==> src/rtl/mips_cpu_pkg.sv <==
// Shared CPU-side definitions: bus arbiter state encoding and shared-bus operation codes.
package mips_cpu_pkg;

    typedef enum logic [1:0] {
        IDLE    = 2'b00,
        GRANT_I = 2'b01,
        GRANT_D = 2'b10
    } arb_state_t;

    localparam logic [1:0] BUS_OP_NONE  = 2'b00;
    localparam logic [1:0] BUS_OP_READ  = 2'b01;
    localparam logic [1:0] BUS_OP_WRITE = 2'b10;

    // The shared bus is word addressed; byte lanes carry the sub-word selection.
    function automatic logic [31:0] word_align(input logic [31:0] addr);
        return addr & 32'hFFFF_FFFC;
    endfunction

endpackage

==> src/rtl/mips_cpu_bus_arbiter.sv <==
// Arbitrates one Avalon-style memory bus between the instruction-fetch and data requesters,
// holding each granted transfer stable until the bus drops waitrequest.
module mips_cpu_bus_arbiter
    import mips_cpu_pkg::*;
#(
    parameter int MAX_CONSEC         = 4,
    parameter int RESET_VECTOR_CHECK = 0
) (
    input  logic        clk,
    input  logic        reset,

    input  logic        i_read,
    input  logic [31:0] i_address,
    output logic [31:0] i_readdata,
    output logic        i_waitrequest,

    input  logic        d_read,
    input  logic        d_write,
    input  logic [31:0] d_address,
    input  logic [3:0]  d_byteenable,
    input  logic [31:0] d_writedata,
    output logic [31:0] d_readdata,
    output logic        d_waitrequest,

    output logic [31:0] address,
    output logic        read,
    output logic        write,
    output logic [3:0]  byteenable,
    output logic [31:0] writedata,
    input  logic [31:0] readdata,
    input  logic        waitrequest
);

    localparam int CW = (MAX_CONSEC < 1) ? 1 : $clog2(MAX_CONSEC + 1);

    arb_state_t    state_q, state_d;
    logic [CW-1:0] consec_q, consec_d;
    logic [31:0]   addr_q, addr_d;
    logic [3:0]    be_q, be_d;
    logic [31:0]   wdata_q, wdata_d;
    logic [1:0]    op_q, op_d;

    logic d_pend;
    logic i_done;
    logic d_done;

    // Reserved tag; carries no logic.
    if (RESET_VECTOR_CHECK != 0) begin : g_reset_vector_reserved
    end

    assign d_pend = d_read | d_write;
    assign i_done = (state_q == GRANT_I) && !waitrequest;
    assign d_done = (state_q == GRANT_D) && !waitrequest;

    always_comb begin
        state_d  = state_q;
        consec_d = consec_q;
        addr_d   = addr_q;
        be_d     = be_q;
        wdata_d  = wdata_q;
        op_d     = op_q;

        case (state_q)
            IDLE: begin
                // Data normally wins; the consecutive-grant count lets a waiting fetch through.
                if (d_pend && (!i_read || (consec_q < CW'(MAX_CONSEC)))) begin
                    state_d  = GRANT_D;
                    consec_d = i_read ? consec_q + CW'(1) : '0;
                    addr_d   = word_align(d_address);
                    be_d     = d_byteenable;
                    wdata_d  = d_writedata;
                    op_d     = d_write ? BUS_OP_WRITE : BUS_OP_READ;
                end else if (i_read) begin
                    state_d  = GRANT_I;
                    consec_d = '0;
                    addr_d   = word_align(i_address);
                    be_d     = '1;
                    wdata_d  = '0;
                    op_d     = BUS_OP_READ;
                end
            end
            GRANT_I, GRANT_D: begin
                // Always drop back to IDLE so a held request is never issued twice.
                if (!waitrequest) begin
                    state_d = IDLE;
                    op_d    = BUS_OP_NONE;
                end
            end
            default: begin
                state_d = IDLE;
                op_d    = BUS_OP_NONE;
            end
        endcase
    end

    always_ff @(posedge clk or negedge reset) begin
        if (!reset) begin
            state_q  <= IDLE;
            consec_q <= '0;
            addr_q   <= '0;
            be_q     <= '0;
            wdata_q  <= '0;
            op_q     <= BUS_OP_NONE;
        end else begin
            state_q  <= state_d;
            consec_q <= consec_d;
            addr_q   <= addr_d;
            be_q     <= be_d;
            wdata_q  <= wdata_d;
            op_q     <= op_d;
        end
    end

    assign address    = addr_q;
    assign byteenable = be_q;
    assign writedata  = wdata_q;
    assign read       = (op_q == BUS_OP_READ);
    assign write      = (op_q == BUS_OP_WRITE);

    assign i_readdata    = readdata;
    assign d_readdata    = readdata;
    assign i_waitrequest = i_read && !i_done;
    assign d_waitrequest = d_pend && !d_done;

endmodule

==> config.mk <==
export PLATFORM = ihp-sg13g2
export DESIGN_NAME = mips_cpu_bus_arbiter
export DESIGN_NICKNAME = d
export VERILOG_FILES = /design/src/rtl/mips_cpu_pkg.sv /design/src/rtl/mips_cpu_bus_arbiter.sv
export SDC_FILE = /design/constraint.sdc
export NUM_CORES = 1
export LEC_CHECK = 0
export BUFFER_PORTS_ARGS = -buffer_cell sg13g2_buf_4
export CAP_MARGIN = 5
export CORE_UTILIZATION = 35
export CTS_CLUSTER_DIAMETER = 150
export DETAILED_ROUTE_END_ITERATION = 6
export GPL_ROUTABILITY_DRIVEN = 0
export PLACE_DENSITY = 0.66
export SYNTH_ARGS = -nofsm -noshare
export SYNTH_HDL_FRONTEND = slang
export SYNTH_SLANG_ARGS = --single-unit
==> constraint.sdc <==
create_clock -name clk -period 1.2 [get_ports clk]
set_clock_uncertainty 0.05 [all_clocks]
set_input_delay 0.06 -clock clk [delete_from_list [all_inputs] [get_ports clk]]
set_output_delay 0.06 -clock clk [all_outputs]
set_load 0.005 [all_outputs]
==> results of run 1 <==
==> placed cells by master (no fill, tap or decap), types with 4 or more instances in the layout <==
master | netlist | routed
mux2_1 | 57 | 57
mux2_2 | 4 | 4
inv_1 | 40 | 47
dfrbpq_1 | 73 | 73
buf_4 | 2 | 173
nor3_1 | 5 | 5
nand2b_1 | 4 | 4
buf_8 | 5 | 19
a21oi_1 | 5 | 5
buf_2 | 6 | 10
o21ai_1 | 4 | 4
a22oi_1 | 34 | 34
buf_1 | 66 | 30
dlygate4sd3_1 | 0 | 102
==> path summary, 6_finish.rpt <==
kind | endpoint | slack, ns
setup / recovery | address[26]$_DFFE_PN0P_ | 0.06
hold / removal | d_readdata[6] | 0.07
setup reg to reg | address[24]$_DFFE_PN0P_ | 0.12
hold reg to reg | byteenable[0]$_DFFE_PN0P_ | 0.25
max in group asynchronous | state_q[0]$_DFFE_PN0P_ | 0.44
min in group asynchronous | byteenable[2]$_DFFE_PN0P_ | 0.37
==> critical path: cells and delay by family <==
family / cells / cell delay (ns)
and+or+nand+nor: 2 / 0.25
buffers and inverters: 5 / 0.81
muxes: 1 / 0.18
==> state kept, by name (all words and copies together), names as in the netlist <==
name        flops
byteenable      4
state_q         2
consec_q        3
op_q            2
writedata      32
address        30
==> kinds of logic (layout without fill, tap and decap cells) <==
| family | count (synthesis) | count (layout) |
|---|---|---|
| AO/OA/AOI/OAI | 45 | 45 |
| XOR/XNOR | 1 | 1 |
| buffers and inverters | 122 | 381 |
| flip-flops | 73 | 73 |
| multiplexers | 61 | 61 |
| other | 1 | 2 |
| AND/OR/NAND/NOR | 27 | 27 |
==> where the power goes <==
part	internal [mW]	switching (mW)	total [mW]
Combinational	2.33	1.29	3.62
Clock	1.02	0.653	1.67
Sequential	4.88	0.435	5.31
Total	8.22	2.38	10.6
==> area by class of cell <==
class / instances / area, µm²
Clock buffer: 17 / 391.9
Tie cell: 2 / 14.52
Timing Repair Buffer: 317 / 4541
Inverter: 40 / 217.7
Sequential cell: 73 / 3576
Clock inverter: 7 / 38.10
Multi-Input combinational cell: 134 / 1867
Fill cell: 832 / 7325
==> metrics by stage <==
stage / cells / hold slack (ns)
5_1_grt: 590 / 0.07005
3_3_place_gp: 464 / 0.07003
6_report: 590 / 0.07001
2_1_floorplan: 331 / 0.1069
3_5_place_dp: 464 / 0.07003
4_1_cts: 589 / -0.01528
==> routing by layer <==
metal	GRT usage, %	part of all wire [%]	vias up
Metal5	0	0	-
Metal4	0.1398	0.92	0
Metal3	10.98	39	35
Metal2	20.61	60	1389
Metal1	-	-	1614
==> what timing repair did <==
item | CTS | global route
endpoints found under the setup margin | 0 | 2
hold buffers | 101 | 1
hold endpoints to repair | 78 | 1
resized for setup | 0 | 2
==> reports/metrics.yaml, run 1 <==
synth_comb_area_leader: "multiplexers"
tapCellCount: 0
drc: 0
synth_area_mm2: 0.006485
fin_util_pct: 59.24
max-clock-path-buffers: 2
crit_top_cell: "buf_4"
insertion_delay_ns: 0.33
fin_crit_sh_pct: 95.03
crit_fanout: 8
cp.arrival_ns: 1.30
hold_path.class: "input port to output port"
io_pins: 274
die_w_um: 171.1
cp-startpoint: "d_write"
num_rows: 35
ys_seq_elements: 73
cts_setup_buffers: 0
area_delta_synth_final_pct: 64.19
dpl_worst_slack_ns: 0.09979
yosysTopAreaCellShare_pct: 55.16
grt_max_degree: 17
ys_types: 29
synth_seq_area_share_pct: 55.16
hpwl_mm: 11.82
metal2Wirelength_mm: 9.946
synth_simple_gate_area_share_pct: 4.030
vias_per_cell: 5.149
synth_common_cells: "dfrbpq_1, buf_1, mux2_1, inv_1, a22oi_1"
violations: "fanout limit"
tightest_slew_ns: 0.2297
clock.fmax_mhz: 876.9
stdcell_area_mm2: 0.01065
finalHoldViolCount: 0
wl_metal3_mm: 6.435
p_per_area_mw_per_mm2: 996.2
slowest_delay_ns: 0.38
io_buffers: 171
drtIter0Drc: 111
path_clk_slew_ns: 0.03
wl_mm: 16.53
wl_per_cell_um: 28.02
grt_pass1_wl_mm: 24.72
grt_pass1_vias: 3384
cap_violations: 0
ys.flop_type: "dfrbpq_1"
clock_sinks: 73
fin_setup_tns_ns: 0
layout-drive-gt1-share_pct: 35.93
htreeDepth: 4
antenna_cells: 0
grt_usage_pct: 7.666
num_vias: 3038
synth_compound_area_share_pct: 7.340
crit_chain: "dlygate4sd3_1, buf_4, nor3_2, nand2b_2, buf_8, buf_4, buf_1, mux2_1"
final_nets: 723
die_h_um: 171.1
cts_tree: "built"
syn_inst: 330
overflow: 0
setup_violations: 0
yosysMostFrequentCell: "dfrbpq_1"
drv_fanout: 1
cp-end-kind: "register"
ys_warn_count: 1
peakVddDrop_mv: 13.84
wl_metal4_um: 152
report.power.total_mw: 10.61
r2r_cells: 5
dpl_cell_area_mm2: 0.008549
setup_ws_ns: 0.05968
r2r-start: "consec_q[2]$_DFFE_PN0P_"
finalMaxSlewViolations: 0
rsz0062_at_grt: "false"
synth_xor_area_share_pct: 0.2239
required_ns: 1.36
synth.largest_area_cell: "dfrbpq_1"
start_util_pct: 36.08
critical_path_class: "input port to register"
design.core.area_mm2: 0.01797
dr.pass1.iters: 4
worstHoldPathCells: 0
cts_root_buf: "buf_4"
power.leakage_nw: 590.1
outcome: "complete, but fails checks"
fp.dieArea_mm2: 0.02928
cp_slowest_cell: "dlygate4sd3_1"
grt_antenna_before_repair: 0
hold_start: "readdata[6]"
ant_nets: 0
synth.area.top_cells: "dfrbpq_1, mux2_1, buf_1"
fin_crit_ns: 1.140
cts_buffers: 17
slew_headroom_pct: 90.84
syn_avg_cell_area_um2: 19.65
synthMuxAreaShare_pct: 17.18
worst_setup_path_start_kind: "input port"
No activity file was read; power rests on OpenSTA's default activity.
==> run 2, diff against run 1 <==
--- a/config.mk
+++ b/config.mk
@@ -7,11 +7,13 @@
 export LEC_CHECK = 0
 export BUFFER_PORTS_ARGS = -buffer_cell sg13g2_buf_4
 export CAP_MARGIN = 5
-export CORE_UTILIZATION = 35
+export CELL_PAD_IN_SITES_DETAIL_PLACEMENT = 1
+export CELL_PAD_IN_SITES_GLOBAL_PLACEMENT = 2
+export CORE_UTILIZATION = 26
 export CTS_CLUSTER_DIAMETER = 150
 export DETAILED_ROUTE_END_ITERATION = 6
 export GPL_ROUTABILITY_DRIVEN = 0
-export PLACE_DENSITY = 0.66
+export PLACE_DENSITY = 0.8
 export SYNTH_ARGS = -nofsm -noshare
 export SYNTH_HDL_FRONTEND = slang
 export SYNTH_SLANG_ARGS = --single-unit
==> run 2 against run 1 <==
- the flow still finishes with violations (fanout limit)
- clock power rose by 69%
- sequential power barely moved
- die area rose by 27%
- sequential share of layout area rose by 2.0 points
- cell count fell by 11%
- routed wire length rose by 2.7%
- register-to-register slack got worse by 0.04 ns
- power rose by 10%
- flip-flop and latch count did not move
- critical path depth did not move
- non-clock buffer count fell by 62
- critical endpoint is now writedata[19]$_DFFE_PN0P_
- largest power group unchanged
- highest routed layer unchanged
==> reports/metrics.yaml, run 2 (same netlist as run 1, synthesis figures left out) <==
outcome: "complete, but fails checks"
violations: "fanout limit"
seqCellArea_mm2: 0.003578
finalHoldViolCount: 0
overflow: 0
num_rows: 41
cp_top_family: "buffers and inverters"
clock_sinks: 73
num_vias: 2858
hold_start: "i_address[28]"
tapCellCount: 0
grt_usage_pct: 6.125
stdcell_area_mm2: 0.01005
path_clk_slew_ns: 0.03
setup_ws_ns: 0.07410
cp-end-kind: "register"
tightest_slew_ns: 0.2492
multi_input_area_mm2: 0.001867
grt_pass1_wl_mm: 25.04
hold_path.class: "input port to register"
die_h_um: 192.9
dr.pass1.iters: 4
final_nets: 661
post-place-cells: 458
max-clock-path-buffers: 2
power.leakage_nw: 960.7
fin_crit_ns: 1.126
clock.fmax_mhz: 888.2
largest_reg_flops: 32
fin_crit_sh_pct: 93.83
dpl_worst_slack_ns: 0.1055
io_buffers: 171
dpl_cell_area_mm2: 0.008506
drtIter0Drc: 102
layout-drive-gt1-share_pct: 40.72
cp_slowest_cell: "dlygate4sd3_1"
worst_setup_path_start_kind: "input port"
antenna_cells: 0
cp-startpoint: "d_write"
insertion_delay_ns: 0.29
drc: 0
grt_antenna_before_repair: 0
cts_tree: "built"
slew_headroom_pct: 90.06
start_util_pct: 26.58
p_per_area_mw_per_mm2: 1161
grt_max_degree: 17
cts_root_buf: "buf_8"
peakVddDrop_mv: 11.76
die_w_um: 192.9
layout.cells.non_filler: 528
cp.arrival_ns: 1.24
wl_mm: 16.97
crit_top_cell: "buf_4"
critical_path_class: "input port to register"
design.core.area_mm2: 0.02440
fillCellCount: 1583
setup_violations: 0
fp.dieArea_mm2: 0.03722
required_ns: 1.32
fin_setup_tns_ns: 0
crit_chain: "dlygate4sd3_1, buf_4, nor3_2, nand2b_2, buf_4, buf_1, a22oi_1, inv_1"
crit_fanout: 8
cts_buffers: 17
report.power.total_mw: 11.67
path_buf_inv: 5
htreeDepth: 4
finalMaxSlewViolations: 0
rsz0062_at_grt: "false"
layout_commonest_cell: "buf_4"
drv_fanout: 1
slowest_delay_ns: 0.38
grt_pass1_vias: 3280
final_cell_mix: "buf_4, dfrbpq_1, mux2_1"
cap_violations: 0
wl_per_cell_um: 32.15
r2r-start: "state_q[1]$_DFFE_PN0P_"
ant_nets: 0
hpwl_mm: 13.30
io_pins: 274
vias_per_cell: 5.413
area_delta_synth_final_pct: 55.01
## run 2: cell count changes in the layout (fill, tap and decap cells not counted)
| cell | before | now |
|---|---|---|
| dlygate4sd3_1 | 102 | 46 |
| buf_8 | 19 | 2 |
| buf_16 | 0 | 16 |
| buf_1 | 30 | 21 |
| buf_4 | 173 | 177 |
| and3_1 | 0 | 1 |
| and3_2 | 1 | 0 |
| dfrbpq_1 | 73 | 72 |
| dfrbpq_2 | 0 | 1 |
## run 2: path summary, 6_finish.rpt
path,cells after the start,slack (ns),endpoint
hold reg to reg,2,0.24,byteenable[2]$_DFFE_PN0P_
min in group asynchronous,2,0.31,writedata[6]$_DFFE_PN0P_
hold / removal,3,0.02,address[28]$_DFFE_PN0P_
setup / recovery,8,0.07,writedata[19]$_DFFE_PN0P_
setup reg to reg,4,0.08,op_q[1]$_DFFE_PN0P_
max in group asynchronous,4,0.32,writedata[23]$_DFFE_PN0P_
## run 2: where the power goes
part,switching (mW),total (mW),internal (mW)
logic,1.29,3.50,2.21
clock network,0.819,2.83,2.01
registers,0.457,5.34,4.89
total,2.57,11.7,9.10
## run 2: timing repair
item | in CTS | in global routing
hold buffers | 45 | 1
resized for setup | 0 | 2
endpoints found under the setup margin | 0 | 9
setup buffers | 0 | 0
hold endpoints to repair | 47 | 1
## run 2: tightest hold or removal path: cells and delay by family
kind / cells / cell delay [ns]
mux: 2 / 0.17
buf+inv: 1 / 0.06
## run 2: per-stage QoR
stage               util, %  hold WS [ns]
finish                41.20       0.01791
global route          41.20     0.0002926
CTS                   41.10     0.0006387
detailed placement    34.86       0.07003
global placement      34.86       0.07003
floorplan                 -        0.1069
## run 2: area by class of cell
cell class | count | area share, %
Tie cell | 2 | 0.1444
Inverter | 40 | 2.166
Timing Repair Buffer | 255 | 35.69
Clock inverter | 7 | 0.3791
Multi-Input combinational cell | 134 | 18.57
Sequential cell | 73 | 35.60
Clock buffer | 17 | 7.455
## run 2: routing by layer
layer | part of all wire [%] | wire length, µm | vias to the layer above | global-route usage, %
Metal1 | - | - | 1485 | -
Metal2 | 61 | 10280 | 1320 | 16.41
Metal3 | 38 | 6483 | 53 | 8.751
Metal4 | 1.2 | 206 | 0 | 0.1678
Metal5 | 0 | 0 | - | 0
==> run 3, diff against run 2 <==
--- a/config.mk
+++ b/config.mk
@@ -13,6 +13,7 @@
 export CTS_CLUSTER_DIAMETER = 150
 export DETAILED_ROUTE_END_ITERATION = 6
 export GPL_ROUTABILITY_DRIVEN = 0
+export MAX_ROUTING_LAYER = Metal4
 export PLACE_DENSITY = 0.8
 export SYNTH_ARGS = -nofsm -noshare
 export SYNTH_HDL_FRONTEND = slang
==> run 3 against run 2 <==
- the flow still finishes with violations (fanout limit)
- global-route usage increased by 2.4 points
- routed wire length down 0.10%
- worst hold slack lost 0.0013 ns
- power barely moved
- critical path type unchanged
- largest cell class unchanged
- largest power group unchanged
==> reports/metrics.yaml, run 3 (same netlist as run 1, synthesis figures left out) <==
outcome: "complete, but fails checks"
violations: "fanout limit"
peakVddDrop_mv: 11.75
setup_violations: 0
clock_sinks: 73
fillCellCount: 1583
wl_per_cell_um: 32.11
cap_violations: 0
holdWs_ns: 0.01661
fin_crit_ns: 1.121
power.leakage_nw: 960.7
start_util_pct: 26.58
insertion_delay_ns: 0.29
area_delta_synth_final_pct: 55.01
max-clock-path-buffers: 2
cp.arrival_ns: 1.24
cts_buffers: 17
rsz0062_at_grt: "false"
drtIter0Drc: 121
dpl_worst_slack_ns: 0.1055
crit_fanout: 8
final_cell_mix: "buf_4, dfrbpq_1, mux2_1"
setup_ws_ns: 0.07895
grt_antenna_before_repair: 0
vias_per_cell: 5.371
drc: 0
p_per_area_mw_per_mm2: 1161
layout_commonest_cell: "buf_4"
cts_setup_buffers: 0
cp-startpoint: "d_write"
dr.pass1.iters: 4
slew_headroom_pct: 90.30
fin_util_pct: 41.20
drv_fanout: 1
num_vias: 2836
wl_mm: 16.96
path_clk_slew_ns: 0.03
fp.dieArea_mm2: 0.03722
finalHoldViolCount: 0
die_h_um: 192.9
fin_crit_sh_pct: 93.42
grt_pass1_wl_mm: 25.13
grt_max_degree: 17
hold_path.class: "input port to register"
io_buffers: 171
ant_nets: 0
die_w_um: 192.9
critical_path_class: "input port to register"
fin_setup_tns_ns: 0
r2r-start: "state_q[1]$_DFFE_PN0P_"
cts_tree: "built"
grt_usage_pct: 8.488
hold_start: "i_address[28]"
cts_root_buf: "buf_8"
num_rows: 41
htreeDepth: 4
tapCellCount: 0
grt_pass1_vias: 3309
largest_reg_flops: 32
seqCellArea_mm2: 0.003578
cp-end-kind: "register"
clock.fmax_mhz: 892.0
required_ns: 1.32
finalMaxSlewViolations: 0
final_nets: 661
layout-drive-gt1-share_pct: 40.72
hpwl_mm: 13.30
worst_setup_path_start_kind: "input port"
io_pins: 274
design.core.area_mm2: 0.02440
antenna_cells: 0
multi_input_area_mm2: 0.001867
report.power.total_mw: 11.67
overflow: 0
tightest_slew_ns: 0.2431
[run 3: cell counts in the layout (fill, tap and decap cells not counted)]
Identical to the previous run, type by type.
[run 3: final timing paths]
kind	end	slack (ns)	depth (start not counted)
setup / recovery	writedata[19]$_DFFE_PN0P_	0.08	8
hold / removal	address[28]$_DFFE_PN0P_	0.02	3
setup reg to reg	op_q[1]$_DFFE_PN0P_	0.08	4
max in group asynchronous	writedata[25]$_DFFE_PN0P_	0.32	4
min in group asynchronous	writedata[6]$_DFFE_PN0P_	0.31	2
hold reg to reg	byteenable[2]$_DFFE_PN0P_	0.24	2
[run 3: area by class of cell]
cell class | count | share of cell area [%]
Clock buffer | 17 | 7.455
Clock inverter | 7 | 0.3791
Inverter | 40 | 2.166
Multi-Input combinational cell | 134 | 18.57
Sequential cell | 73 | 35.60
Tie cell | 2 | 0.1444
Timing Repair Buffer | 255 | 35.69
[run 3: routing by layer]
metal | vias to the layer above | part of all wire [%] | wire length, µm | track usage [%]
Metal3 | 44 | 38 | 6489 | 8.751
Metal4 | 0 | 0.85 | 144 | 0.1678
Metal2 | 1307 | 61 | 10320 | 16.47
Metal5 | - | 0 | 0 | -
Metal1 | 1485 | - | - | -
[run 3: power breakdown]
part / internal [mW] / switching, mW / total, mW
logic: 2.21 / 1.29 / 3.49
clock network: 2.01 / 0.826 / 2.83
registers: 4.89 / 0.455 / 5.34
total: 9.10 / 2.57 / 11.7
[run 3: timing repair]
| item | CTS | global route |
|---|---|---|
| hold buffers | 45 | 1 |
| endpoints found under the hold margin | 47 | 1 |
| endpoints found under the setup margin | 0 | 10 |
| gates resized for setup | 0 | 2 |
[run 3: worst max-delay path, stage by stage]
cell and delay (ns):
dlygate4sd3_1 0.38, buf_4 0.09, nor3_2 0.10, nand2b_2 0.12, buf_4 0.13, buf_1 0.18, a22oi_1 0.13, inv_1 0.05
[run 3: metrics by stage]
stage                     area [µm²]  std cells
after floorplan                 6492        331
after global placement          8506        458
after detailed placement        8506        458
after CTS                      10030        527
after global routing           10050        528
final                          10050        528
